File: config.mk
export PLATFORM = ihp-sg13g2
export DESIGN_NAME = unitate_control_multiciclu_flat
export DESIGN_NICKNAME = d
export VERILOG_FILES = /design/src/rtl/unitate_control_multiciclu_if.sv /design/src/rtl/unitate_control_multiciclu.sv /design/src/flat_wrapper.sv
export SDC_FILE = /design/constraint.sdc
export NUM_CORES = 1
export LEC_CHECK = 0
export BUFFER_PORTS_ARGS = -buffer_cell sg13g2_buf_2
export CORE_AREA = 20 20 94 97
export CTS_CLUSTER_SIZE = 5
export DETAILED_ROUTE_END_ITERATION = 16
export DIE_AREA = 0 0 114 117
export GPL_TIMING_DRIVEN = 0
export PLACE_DENSITY = 0.56
export SETUP_SLACK_MARGIN = 0.02
export SLEW_MARGIN = 10
export SYNTH_ARGS = -nofsm -noshare
export SYNTH_HDL_FRONTEND = slang
export SYNTH_SLANG_ARGS = --single-unit
File: constraint.sdc
create_clock -name clk -period 1.3 [get_ports clk]
set_input_delay 0 -clock clk [delete_from_list [all_inputs] [get_ports clk]]
set_output_delay 0 -clock clk [all_outputs]
set_load 0.02 [all_outputs]
File: src/rtl/unitate_control_multiciclu_if.sv
// Control-unit bus bundle: instruction/data handshake inputs and datapath/memory control outputs.
// The control unit takes the master side; the datapath/memory model takes the slave side.
interface unitate_control_multiciclu_if #(
  parameter int OPCODE_W   = 4,
  parameter int ALU_CTRL_W = 4
);
  logic [OPCODE_W-1:0]   opcode;
  logic                  mem_ack;
  logic                  zero_flag;
  logic [ALU_CTRL_W-1:0] alu_ctrl;
  logic                  reg_write;
  logic                  mem_read;
  logic                  mem_write;
  logic                  ir_load;
  logic                  pc_inc;
  logic                  pc_load;
  logic                  halted;
  logic                  illegal;
  logic                  bus_err;

  modport master (
    input  opcode, mem_ack, zero_flag,
    output alu_ctrl, reg_write, mem_read, mem_write, ir_load, pc_inc, pc_load,
           halted, illegal, bus_err
  );

  modport slave (
    output opcode, mem_ack, zero_flag,
    input  alu_ctrl, reg_write, mem_read, mem_write, ir_load, pc_inc, pc_load,
           halted, illegal, bus_err
  );
endinterface

File: src/rtl/unitate_control_multiciclu.sv
// Multi-cycle RISC-8 control unit: FETCH/DECODE/EXEC/MEM/WB sequencing over a req/ack bus,
// with a memory-ack timeout and sticky HALT / ERR terminal states.
module unitate_control_multiciclu #(
  parameter int OPCODE_W    = 4,
  parameter int ALU_CTRL_W  = 4,
  parameter int MEM_TIMEOUT = 15
) (
  input  logic                          clk,
  input  logic                          rst,
  unitate_control_multiciclu_if.master  bus
);
  localparam int CNT_W = (MEM_TIMEOUT > 1) ? $clog2(MEM_TIMEOUT) : 1;
  localparam logic [CNT_W-1:0]      CNT_LAST = CNT_W'(MEM_TIMEOUT - 1);
  localparam logic [OPCODE_W-1:0]   OP_LOAD  = OPCODE_W'(8);
  localparam logic [OPCODE_W-1:0]   OP_STORE = OPCODE_W'(9);
  localparam logic [OPCODE_W-1:0]   OP_BEQ   = OPCODE_W'(10);
  localparam logic [OPCODE_W-1:0]   OP_JMP   = OPCODE_W'(11);
  localparam logic [OPCODE_W-1:0]   OP_HALT  = OPCODE_W'(15);
  localparam logic [ALU_CTRL_W-1:0] ALU_IDLE = '1;
  localparam logic [ALU_CTRL_W-1:0] ALU_ADD  = ALU_CTRL_W'(0);
  localparam logic [ALU_CTRL_W-1:0] ALU_SUB  = ALU_CTRL_W'(1);

  typedef enum logic [2:0] {
    S_FETCH, S_DECODE, S_EXEC, S_MEM, S_WB, S_HALT, S_ERR
  } state_t;

  state_t                state_q, state_d;
  logic [OPCODE_W-1:0]   opcode_q, opcode_d;
  logic [CNT_W-1:0]      cnt_q, cnt_d;
  logic                  cause_bus_q, cause_bus_d;

  logic [ALU_CTRL_W-1:0] alu_ctrl_c;
  logic                  reg_write_c, mem_read_c, mem_write_c, ir_load_c;
  logic                  pc_inc_c, pc_load_c, halted_c, illegal_c, bus_err_c;
  logic                  is_alu;

  assign is_alu = (opcode_q < OPCODE_W'(8));

  always_ff @(posedge clk) begin
    if (rst) begin
      state_q     <= S_FETCH;
      opcode_q    <= '0;
      cnt_q       <= '0;
      cause_bus_q <= 1'b0;
    end else begin
      state_q     <= state_d;
      opcode_q    <= opcode_d;
      cnt_q       <= cnt_d;
      cause_bus_q <= cause_bus_d;
    end
  end

  always_comb begin
    state_d     = state_q;
    opcode_d    = opcode_q;
    cnt_d       = '0;
    cause_bus_d = cause_bus_q;
    alu_ctrl_c  = ALU_IDLE;
    reg_write_c = 1'b0;
    mem_read_c  = 1'b0;
    mem_write_c = 1'b0;
    ir_load_c   = 1'b0;
    pc_inc_c    = 1'b0;
    pc_load_c   = 1'b0;
    halted_c    = 1'b0;
    illegal_c   = 1'b0;
    bus_err_c   = 1'b0;

    case (state_q)
      S_FETCH: begin
        mem_read_c = 1'b1;
        if (bus.mem_ack) begin
          ir_load_c = 1'b1;
          pc_inc_c  = 1'b1;
          opcode_d  = bus.opcode;
          state_d   = S_DECODE;
        end else if (cnt_q == CNT_LAST) begin
          state_d     = S_ERR;
          cause_bus_d = 1'b1;
        end else begin
          cnt_d = cnt_q + CNT_W'(1);
        end
      end
      S_DECODE: begin
        if (is_alu)                                        state_d = S_WB;
        else if (opcode_q == OP_LOAD || opcode_q == OP_STORE) state_d = S_MEM;
        else if (opcode_q == OP_BEQ)                       state_d = S_EXEC;
        else if (opcode_q == OP_JMP) begin
          pc_load_c = 1'b1;
          state_d   = S_FETCH;
        end
        else if (opcode_q == OP_HALT)                      state_d = S_HALT;
        else begin
          state_d     = S_ERR;
          cause_bus_d = 1'b0;
        end
      end
      S_EXEC: begin
        alu_ctrl_c = ALU_SUB;
        pc_load_c  = bus.zero_flag;
        state_d    = S_FETCH;
      end
      S_MEM: begin
        // Address add stays selected for the whole wait so the address is stable.
        alu_ctrl_c  = ALU_ADD;
        mem_read_c  = (opcode_q == OP_LOAD);
        mem_write_c = (opcode_q == OP_STORE);
        if (bus.mem_ack) begin
          state_d = (opcode_q == OP_LOAD) ? S_WB : S_FETCH;
        end else if (cnt_q == CNT_LAST) begin
          state_d     = S_ERR;
          cause_bus_d = 1'b1;
        end else begin
          cnt_d = cnt_q + CNT_W'(1);
        end
      end
      S_WB: begin
        reg_write_c = 1'b1;
        alu_ctrl_c  = is_alu ? ALU_CTRL_W'(opcode_q) : ALU_IDLE;
        state_d     = S_FETCH;
      end
      S_HALT:  halted_c = 1'b1;
      S_ERR: begin
        illegal_c = ~cause_bus_q;
        bus_err_c = cause_bus_q;
      end
      default: state_d = S_FETCH;
    endcase
  end

  // Reset is synchronous, so outputs are masked while rst is high to stop pulses leaking.
  always_comb begin
    bus.alu_ctrl  = rst ? ALU_IDLE : alu_ctrl_c;
    bus.reg_write = ~rst & reg_write_c;
    bus.mem_read  = ~rst & mem_read_c;
    bus.mem_write = ~rst & mem_write_c;
    bus.ir_load   = ~rst & ir_load_c;
    bus.pc_inc    = ~rst & pc_inc_c;
    bus.pc_load   = ~rst & pc_load_c;
    bus.halted    = ~rst & halted_c;
    bus.illegal   = ~rst & illegal_c;
    bus.bus_err   = ~rst & bus_err_c;
  end
endmodule

File: src/flat_wrapper.sv
// flat-port wrapper written by rule: the top's interface ports become plain ports
module unitate_control_multiciclu_flat 
#(
  parameter int OPCODE_W    = 4,
  parameter int ALU_CTRL_W  = 4,
  parameter int MEM_TIMEOUT = 15
)
  (clk, rst, bus_opcode, bus_mem_ack, bus_zero_flag, bus_alu_ctrl, bus_reg_write, bus_mem_read, bus_mem_write, bus_ir_load, bus_pc_inc, bus_pc_load, bus_halted, bus_illegal, bus_bus_err);
  unitate_control_multiciclu_if #(.OPCODE_W(OPCODE_W), .ALU_CTRL_W(ALU_CTRL_W)) bus_i ();
  input  logic clk;
  input  logic rst;
  input wire logic [$bits(bus_i.opcode)-1:0] bus_opcode;
  input wire logic [$bits(bus_i.mem_ack)-1:0] bus_mem_ack;
  input wire logic [$bits(bus_i.zero_flag)-1:0] bus_zero_flag;
  output wire logic [$bits(bus_i.alu_ctrl)-1:0] bus_alu_ctrl;
  output wire logic [$bits(bus_i.reg_write)-1:0] bus_reg_write;
  output wire logic [$bits(bus_i.mem_read)-1:0] bus_mem_read;
  output wire logic [$bits(bus_i.mem_write)-1:0] bus_mem_write;
  output wire logic [$bits(bus_i.ir_load)-1:0] bus_ir_load;
  output wire logic [$bits(bus_i.pc_inc)-1:0] bus_pc_inc;
  output wire logic [$bits(bus_i.pc_load)-1:0] bus_pc_load;
  output wire logic [$bits(bus_i.halted)-1:0] bus_halted;
  output wire logic [$bits(bus_i.illegal)-1:0] bus_illegal;
  output wire logic [$bits(bus_i.bus_err)-1:0] bus_bus_err;
  assign bus_i.opcode = bus_opcode;
  assign bus_i.mem_ack = bus_mem_ack;
  assign bus_i.zero_flag = bus_zero_flag;
  assign bus_alu_ctrl = bus_i.alu_ctrl;
  assign bus_reg_write = bus_i.reg_write;
  assign bus_mem_read = bus_i.mem_read;
  assign bus_mem_write = bus_i.mem_write;
  assign bus_ir_load = bus_i.ir_load;
  assign bus_pc_inc = bus_i.pc_inc;
  assign bus_pc_load = bus_i.pc_load;
  assign bus_halted = bus_i.halted;
  assign bus_illegal = bus_i.illegal;
  assign bus_bus_err = bus_i.bus_err;
  unitate_control_multiciclu #(.OPCODE_W(OPCODE_W), .ALU_CTRL_W(ALU_CTRL_W), .MEM_TIMEOUT(MEM_TIMEOUT)) u_core (.clk(clk), .rst(rst), .bus(bus_i));
endmodule
==> results of run 1 <==
[sequential cells by signal, indices dropped and copies added, names as in the netlist]
signal and cells:
u_core.cause_bus_q 1, u_core.state_q 3, u_core.opcode_q 4, u_core.cnt_q 4
[per-layer routing]
metal | GRT usage [%] | part of all wire [%] | up-vias
Metal5 | 0 | 0 | -
Metal3 | 6.104 | 47 | 12
Metal2 | 7.884 | 50 | 363
Metal4 | 0 | 2.5 | 0
Metal1 | - | - | 453
[worst max-delay path, delay by kind of cell, from the launching register on]
family,cells,cell delay (ns)
buffers and inverters,3,0.37
DFF,1,0.22
and+or+nand+nor,3,0.43
[layout by cell type (no fill, tap or decap), types with 3 or more instances in the layout]
master    count
buf_2        22
a21oi_1      12
dfrbpq_1     12
tiehi        12
nor2_1       11
buf_1        10
nor2b_1      10
nand2_1       9
nand2b_1      6
nor3_1        6
buf_4         5
nand3_1       5
and2_1        5
inv_1         4
o21ai_1       4
mux2_1        4
nor4_1        3
xor2_1        3
[through the flow]
| step | hold WS [ns] | setup slack, ns | std cells | instance area (µm²) | utilization, % |
|---|---|---|---|---|---|
| finish | 0.08574 | 0.1224 | 152 | 1894 | 35.91 |
| global route | 0.08137 | 0.03484 | 152 | 1894 | 35.91 |
| CTS | 0.07668 | 0.06512 | 149 | 1871 | 35.47 |
| detailed placement | 0.2645 | 0.2679 | 146 | 1827 | 34.64 |
| global placement | 0.2651 | 0.3851 | 141 | 1791 | 33.95 |
| floorplan | 0.1411 | 0.4415 | 122 | 1618 | - |
[final timing paths]
path                                    startpoint            endpoint  slack [ns]  depth (start not counted)
worst max-delay path             u_core.state_q[1]       bus_mem_write        0.12                          6
worst min-delay path                 bus_opcode[2]  u_core.opcode_q[2]        0.09                          3
worst max register to register   u_core.state_q[0]  u_core.cause_bus_q        0.18                          7
worst min register to register  u_core.cause_bus_q  u_core.cause_bus_q        0.31                          2
[area by class of cell]
cell class / count / share of cell area (%)
Clock buffer: 3 / 2.299
Buffer: 7 / 3.640
Timing Repair Buffer: 27 / 12.26
Inverter: 4 / 1.149
Multi-Input combinational cell: 87 / 45.02
Sequential cell: 12 / 31.03
Tie cell: 12 / 4.598
[logic make-up (layout without fill, tap and decap cells)]
group	count (synthesis)	after routing	share of synthesized area, %
and+or+nand+nor	61	61	35.97
AOI/OAI and AO/OA	19	19	11.91
DFF	12	12	38.21
buffers and inverters	11	41	5.896
muxes	4	4	4.717
xor gates and xnor gates	3	3	2.830
other	1	12	0.4717
[power breakdown]
group          internal, µW  switching (µW)
Combinational          70.7            79.7
Clock                  84.9            74.9
Sequential              522            14.2
[timing repair]
item	CTS	global route
setup buffers	0	3
gates resized for setup	0	1
endpoints found under the setup margin	0	2
==> impl_metrics.toml, run 1 <==
[drt]
initialDrtViolationCount = 43
ant_nets = 0
via_count = 828
wl_metal4_um = 83
wl_per_cell_um = 22.18
wl_metal2_um = 1700
drc_errors = 0
wirelength_um = 3371
viasPerCell = 5.447
dr.pass1.iters = 4
route.metal3.wl_um = 1587

[timing]
max_slew_margin_pct = 92.75
rsz0062_at_grt = "no"
worst_pin_slew_ns = 0.1818
min_period_over_period_pct = 90.58
fin_setup_tns_ns = 0
fanout_violations = 0
final.min_clock_period_ns = 1.178
drv_slew = 0
fin_worst_skew_ns = 0.0008111
setup_viol_count_final = 0
clock.fmax_mhz = 849.2
final-hold-violation-count = 0

[finish]
fin_nets = 162
n_antenna_cell = 0
drive_gt1_share_pct = 19.74
nFillCells = 366
syn_to_final_growth_pct = 23.11
multi_input_area_um2 = 852.8
register_area_um2 = 587.9

[floorplanning]
start_util_pct = 29.17
nWellTaps = 0
core-area_um2 = 5274
die_h_um = 117
rows = 19
io_pins = 21
die_w_um = 114
die_area_um2 = 13340

[placement]
gp_congestion = 0.5516
hpwl_um = 2669
portBuffers = 19

[clocking]
clk_path_buf_depth = 2
cts-hold-fix-buffers = 0
clkLatencyLatePin_ns = 0.17
clk_pin_slew_ns = 0.04
root_buffer = "buf_4"
cts_tree = "done"
cts_max_level = 1
cts-buffers-inserted = 3
cts.sinks = 12

[worst_hold_path]
hp-class = "primary input to flop"

[grt]
antenna_found_initial = 0
grt_pass1_vias = 896
grt_pass1_wl_um = 5169
grt_overflow_total = 0
grt_max_degree = 9
grtUsageTotal_pct = 3.459

[yosys]
syn_area_um2 = 1539
ys_seq_elements = 12
netlist.area_leader.share_pct = 38.21
synth_warnings = 1
synth_top_area_cell = "dfrbpq_1"
synth.yosys.seq_area_share_pct = 38.21
yosys-top-cells-count = "a21oi_1, dfrbpq_1, nor2_1, nor2b_1, nand2_1"
yosysUniqueCellTypes = 27
synth-main-ff-cell = "dfrbpq_1"
yosys-top-cells-area = "dfrbpq_1, a21oi_1, nor2b_1"
syn_inst = 111
syn_avg_cell_area_um2 = 13.86

[pwr]
p_per_area_nw_per_um2 = 447.0
leakagePower_uw = 0.2144
vdd_ir_drop_max_uv = 4084
fin_total_pwr_uw = 846.8

[setup_path]
path_cells = "buf_2, buf_2, nor2b_1, nand2_1, nor4_1, buf_2"
worstSetupPathType = "flop to output port"
critPathArrivalTime_ns = 1.18
start_kind = "flop"
critPathSlowestCell = "dfrbpq_1"
crit_required_ns = 1.30
critPathMaxFanout = 8
max_stage_delay_ns = 0.22
endpoint_kind = "output port"
cp_common_cell = "buf_2"

[status]
outcome = "finished clean"

[flow_run]
cap_violations = 0
No activity file was read; power rests on OpenSTA's default activity.
==> run 2: changes to the inputs <==
BUFFER_PORTS_ARGS = -buffer_cell sg13g2_buf_4   (was -buffer_cell sg13g2_buf_2)
CAP_MARGIN = 20   (was unset)
PLACE_DENSITY = 0.58   (was 0.56)
clock period = 1 ns   (was 1.3 ns; I/O delays follow)
==> run 2 against run 1 <==
Critical path depth did not move; final area increased by 20%; sequential power rose by 31%; clock power up 36%; setup slack lost 0.088 ns; routed wire length rose by 3.3%; global-route usage up 0.20 points; first-iteration DRC count increased by 40%; count of clock-buffer cells in the layout stayed put; core utilization rose by 7.3 points; sequential share of layout area decreased by 4.9 points; sequential cell count unchanged; critical path type unchanged; highest routed layer unchanged.
==> impl_metrics.toml, run 2 (synthesis gave the netlist of run 1 again) <==
[finish]
n_antenna_cell = 0
final_common_cell = "buf_4"
fin_util_pct = 43.17
final_cell_mix = "buf_4, buf_1, tiehi, a21oi_1"
syn_to_final_growth_pct = 48.00
stdcell_area_um2 = 2277
drive_gt1_share_pct = 34.16
fin_nets = 171
largest_registers = "u_core.cnt_q x4, u_core.opcode_q x4, u_core.state_q x3"

[timing]
final.min_clock_period_ns = 0.9653
drv_slew = 0
max_slew_margin_pct = 91.49
worst_pin_slew_ns = 0.2135
fin_worst_skew_ns = 0.004965
min_period_over_period_pct = 96.53
clock.fmax_mhz = 1036
setup_viol_count_final = 0
fanout_violations = 0
final-hold-violation-count = 0
holdWs_ns = 0.07727
rsz0062_at_grt = "yes"

[placement]
portBuffers = 19
gp_congestion = 0.5742
hpwl_um = 2528
placed_area_um2 = 1931

[drt]
wl_metal4_um = 103
drc_errors = 0
wl_per_cell_um = 21.62
wl_metal2_um = 1628
dr.pass1.iters = 4
ant_nets = 0
route.metal3.wl_um = 1749
wirelength_um = 3481
viasPerCell = 5.534
via_count = 891
top_layer = "Metal4"
initialDrtViolationCount = 60

[setup_path]
critPathMaxFanout = 8
reg2reg_depth = 6
worstSetupPathType = "flop to output port"
r2r_slack_ns = 0.05
crit_required_ns = 1.00
timing.rr.start = "u_core.state_q[1]"
start_kind = "flop"
endpoint_kind = "output port"
worstReg2RegEnd = "u_core.opcode_q[3]"
critPathArrivalTime_ns = 0.97

[floorplanning]
die_h_um = 117
core-area_um2 = 5274
die_w_um = 114
io_pins = 21
die_area_um2 = 13340
rows = 19
start_util_pct = 29.17
nWellTaps = 0

[clocking]
cts-hold-fix-buffers = 0
clk_pin_slew_ns = 0.05
cts.sinks = 12
cts_max_level = 1
clkLatencyLatePin_ns = 0.18
clk_path_buf_depth = 2
root_buffer = "buf_4"
cts-buffers-inserted = 3
cts_tree = "done"

[status]
outcome = "finished clean"

[grt]
grtUsageTotal_pct = 3.661
antenna_found_initial = 0
grt_pass1_vias = 922
grt_pass1_wl_um = 5472
grt_max_degree = 9
grt_overflow_total = 0

[pwr]
fin_total_pwr_uw = 1184
p_per_area_nw_per_um2 = 520.2
leakagePower_uw = 0.2008
vdd_ir_drop_max_uv = 1339

[worst_hold_path]
min_delay_path_depth = 4
hp-class = "primary input to flop"
worstHoldStart = "rst"
hold_end = "u_core.cnt_q[0]"

[flow_run]
cap_violations = 0
-- run 2: cell types whose count changed in the layout (fill, tap and decap cells not counted), sizes merged --
cell | previous run | this run
buf | 37 | 46
-- run 2: metal layers --
layer	GRT usage (%)	vias up
Metal1	-	474
Metal3	6.410	26
Metal5	0	-
Metal2	8.269	391
Metal4	0.1402	0
-- run 2: worst max-delay path by stage --
stage | from | end | slack [ns]
global placement | u_core.state_q[1] | bus_mem_write | 0.07
finish | u_core.state_q[2] | bus_alu_ctrl[0] | 0.03
global route | u_core.state_q[0] | bus_illegal | -0.05
floorplan | u_core.state_q[1] | bus_mem_write | 0.14
CTS | u_core.state_q[2] | bus_alu_ctrl[0] | 0.02
detailed placement | u_core.state_q[1] | bus_mem_write | -0.03
-- run 2: power by group --
group	switching, µW	internal [µW]
combinational	122	144
sequential	18.4	681
clock	108	111
total	248	937
-- run 2: repair_timing --
item                       CTS  global route
setup buffers                6             6
pin swaps                    8             7
setup endpoints to repair   17            11
resized for setup           26            11
-- run 2: critical path, stage by stage (launching register included) --
cell and delay (ns):
dfrbpq_2 0.21, buf_8 0.08, buf_8 0.08, nand3_1 0.12
o21ai_1 0.12, nand2b_1 0.08, buf_4 0.10
-- run 2: metrics by stage --
stage / cells / setup slack (ns) / TNS (ns)
4_1_cts: 155 / 0.02425 / 0
2_1_floorplan: 122 / 0.1415 / 0
5_1_grt: 161 / -0.04584 / -0.1478
3_3_place_gp: 141 / 0.07090 / 0
6_report: 161 / 0.03471 / 0
3_5_place_dp: 146 / -0.02627 / -0.04455
-- run 2: area by class of cell --
cell class	count	area, µm²
clock buffer	3	43.55
multi-input combinational	87	939.9
timing repair buffer	36	480.8
fill	336	2997
inverter	4	21.77
tie	12	87.09
sequential	12	595.1
buffer	7	108.9
==> run 3: changes to the inputs <==
ABC_AREA = 1   (was unset)
PLACE_DENSITY = 0.57   (was 0.58)
SKIP_LAST_GASP = 1   (was unset)
==> run 3 against run 2 <==
The run now ends with setup timing unresolved; area after synthesis down 1.5%; routed wire length up 2.6%; final area down 0.80%; first-iteration DRC count down 43%; worst hold slack worse by 0.038 ns; via count up 6.2%; sequential share of layout area up 0.21 points; register-to-register slack worse by 0.05 ns; clock power about the same; core utilization down 0.34 points; global-route usage about the same; maximum frequency down 3.6%; critical path type unchanged.
==> impl_metrics.toml, run 3 <==
[status]
outcome = "finished with violations"
violations = "setup timing"

[finish]
syn_to_final_growth_pct = 49.10
n_antenna_cell = 0
nFillCells = 356
multi_input_area_um2 = 802.0
largest_registers = "u_core.cnt_q x4, u_core.opcode_q x4, u_core.state_q x3"
register_area_um2 = 595.1
final_cell_mix = "buf_1, nand2_1, buf_4, nor2_1, inv_1"
layoutNonFillerInstCount = 186
drive_gt1_share_pct = 32.26
fin_nets = 196

[worst_hold_path]
hold_end = "u_core.opcode_q[3]"
min_delay_path_depth = 3
worstHoldStart = "bus_opcode[3]"
hp-class = "primary input to flop"

[drt]
initialDrtViolationCount = 34
dr.pass1.iters = 4
ant_nets = 0
drc_errors = 0
viasPerCell = 5.086
wl_per_cell_um = 19.21
wirelength_um = 3573
via_count = 946

[clocking]
clk_path_buf_depth = 2
clk_pin_slew_ns = 0.05
cts.sinks = 12
root_buffer = "buf_4"
cts_tree = "done"
cts_max_level = 1
clkLatencyLatePin_ns = 0.17
cts-buffers-inserted = 3

[timing]
clock.fmax_mhz = 998.3
final-hold-violation-count = 0
fin_worst_skew_ns = 0.002758
drv_slew = 0
setup_ws_ns = -0.001682
rsz0062_at_grt = "yes"
final.min_clock_period_ns = 1.002
worst_pin_slew_ns = 0.2563
setup_viol_count_final = 1
holdWs_ns = 0.03961
fin_setup_tns_ns = -0.001682
fanout_violations = 0
max_slew_margin_pct = 89.78
min_period_over_period_pct = 100.2

[grt]
grt_max_degree = 9
grtUsageTotal_pct = 3.646
antenna_found_initial = 0
grt_pass1_wl_um = 5407
grt_overflow_total = 0
grt_pass1_vias = 916

[setup_path]
critPathMaxFanout = 3
crit_required_ns = 1.00
reg2reg_depth = 10
worstSetupPathType = "flop to output port"
start_kind = "flop"
timing.rr.start = "u_core.state_q[0]"
endpoint_kind = "output port"
critPathArrivalTime_ns = 1.00
r2r_slack_ns = -0.002
worstReg2RegEnd = "u_core.state_q[0]"

[placement]
post-place-cells = 158
portBuffers = 19
gp_congestion = 0.4638
hpwl_um = 2558

[yosys]
netlist.area_leader.share_pct = 38.80
yosysMostFrequentCell = "nand2_1"
synth_warnings = 1
syn_area_um2 = 1515
yosysUniqueCellTypes = 19
yosys-top-cells-count = "nand2_1, nor2_1, inv_1, dfrbpq_1"
synth-main-ff-cell = "dfrbpq_1"
synth.yosys.seq_area_share_pct = 38.80
synth_top_area_cell = "dfrbpq_1"
yosys-top-cells-area = "dfrbpq_1, nand2_1, nor2_1"
syn_avg_cell_area_um2 = 12.12
syn_inst = 125
ys_seq_elements = 12

[floorplanning]
nWellTaps = 0
die_area_um2 = 13340
die_h_um = 117
io_pins = 21
rows = 19
core-area_um2 = 5274
start_util_pct = 28.72
die_w_um = 114

[flow_run]
cap_violations = 0

[pwr]
leakagePower_uw = 0.1980
vdd_ir_drop_max_uv = 7760
p_per_area_nw_per_um2 = 539.7
## run 3: final cells by class
cell class / instances / area share (%)
timing repair buffer: 47 / 24.82
clock buffer: 3 / 1.928
multi-input combinational: 88 / 35.50
sequential: 12 / 26.35
tie: 12 / 3.855
buffer: 2 / 0.7229
inverter: 22 / 6.827
## run 3: through the flow
step | area, µm² | util (%) | power [µW] | setup slack, ns
finish | 2259 | 42.83 | 1219 | -0.001682
detailed placement | 1892 | 35.88 | 923.5 | -0.01468
CTS | 2134 | 40.45 | 1193 | -0.006373
global placement | 1871 | 35.47 | 917.9 | 0.02429
global route | 2259 | 42.83 | 1271 | -0.08762
floorplan | 1595 | - | 851.1 | 0.1219
## run 3: logic make-up after synthesis
logic type             Yosys count  synth area share [%]
flip-flops                      12                 38.80
AND/OR/NAND/NOR                 67                 36.77
AO/OA/AOI/OAI                   20                 12.09
buffers and inverters           24                 10.90
other                            1                0.4791
XOR/XNOR                         1                0.9581
## run 3: timing repair
item | CTS | global route
setup buffers | 18 | 9
hold buffers | 1 | 0
endpoints found under the hold margin | 1 | 0
pin swaps | 10 | 14
cloned | 0 | 0
gates resized for setup | 13 | 14
endpoints found under the setup margin | 14 | 17
## run 3: critical path, stage by stage (launching register included)
cell	delay, ns
dfrbpq_2	0.22
buf_8	0.08
nand3_1	0.10
o21ai_1	0.16
inv_1	0.06
a22oi_1	0.08
buf_4	0.12
## run 3: layer usage
metal,routed length (µm),track usage (%),vias to the layer above
Metal3,1226,4.717,33
Metal1,-,-,509
Metal2,2182,10.44,404
Metal4,165,0.03504,0
Metal5,0,0,-
## run 3: where the power goes
part	switching (µW)	internal [µW]	total [µW]
registers	19.6	695	714
clock network	110	111	221
logic	149	135	284
total	279	940	1220
## run 3: how the worst max path moves through the flow
stage,from,to,cells after the start
final,u_core.state_q[2],bus_alu_ctrl[0],6
after global routing,u_core.state_q[2],bus_alu_ctrl[0],6
after CTS,u_core.state_q[2],bus_pc_inc,8
after detailed placement,u_core.state_q[2],u_core.opcode_q[2],7
after global placement,u_core.state_q[0],u_core.cause_bus_q,8
after floorplan,u_core.state_q[2],bus_pc_inc,6
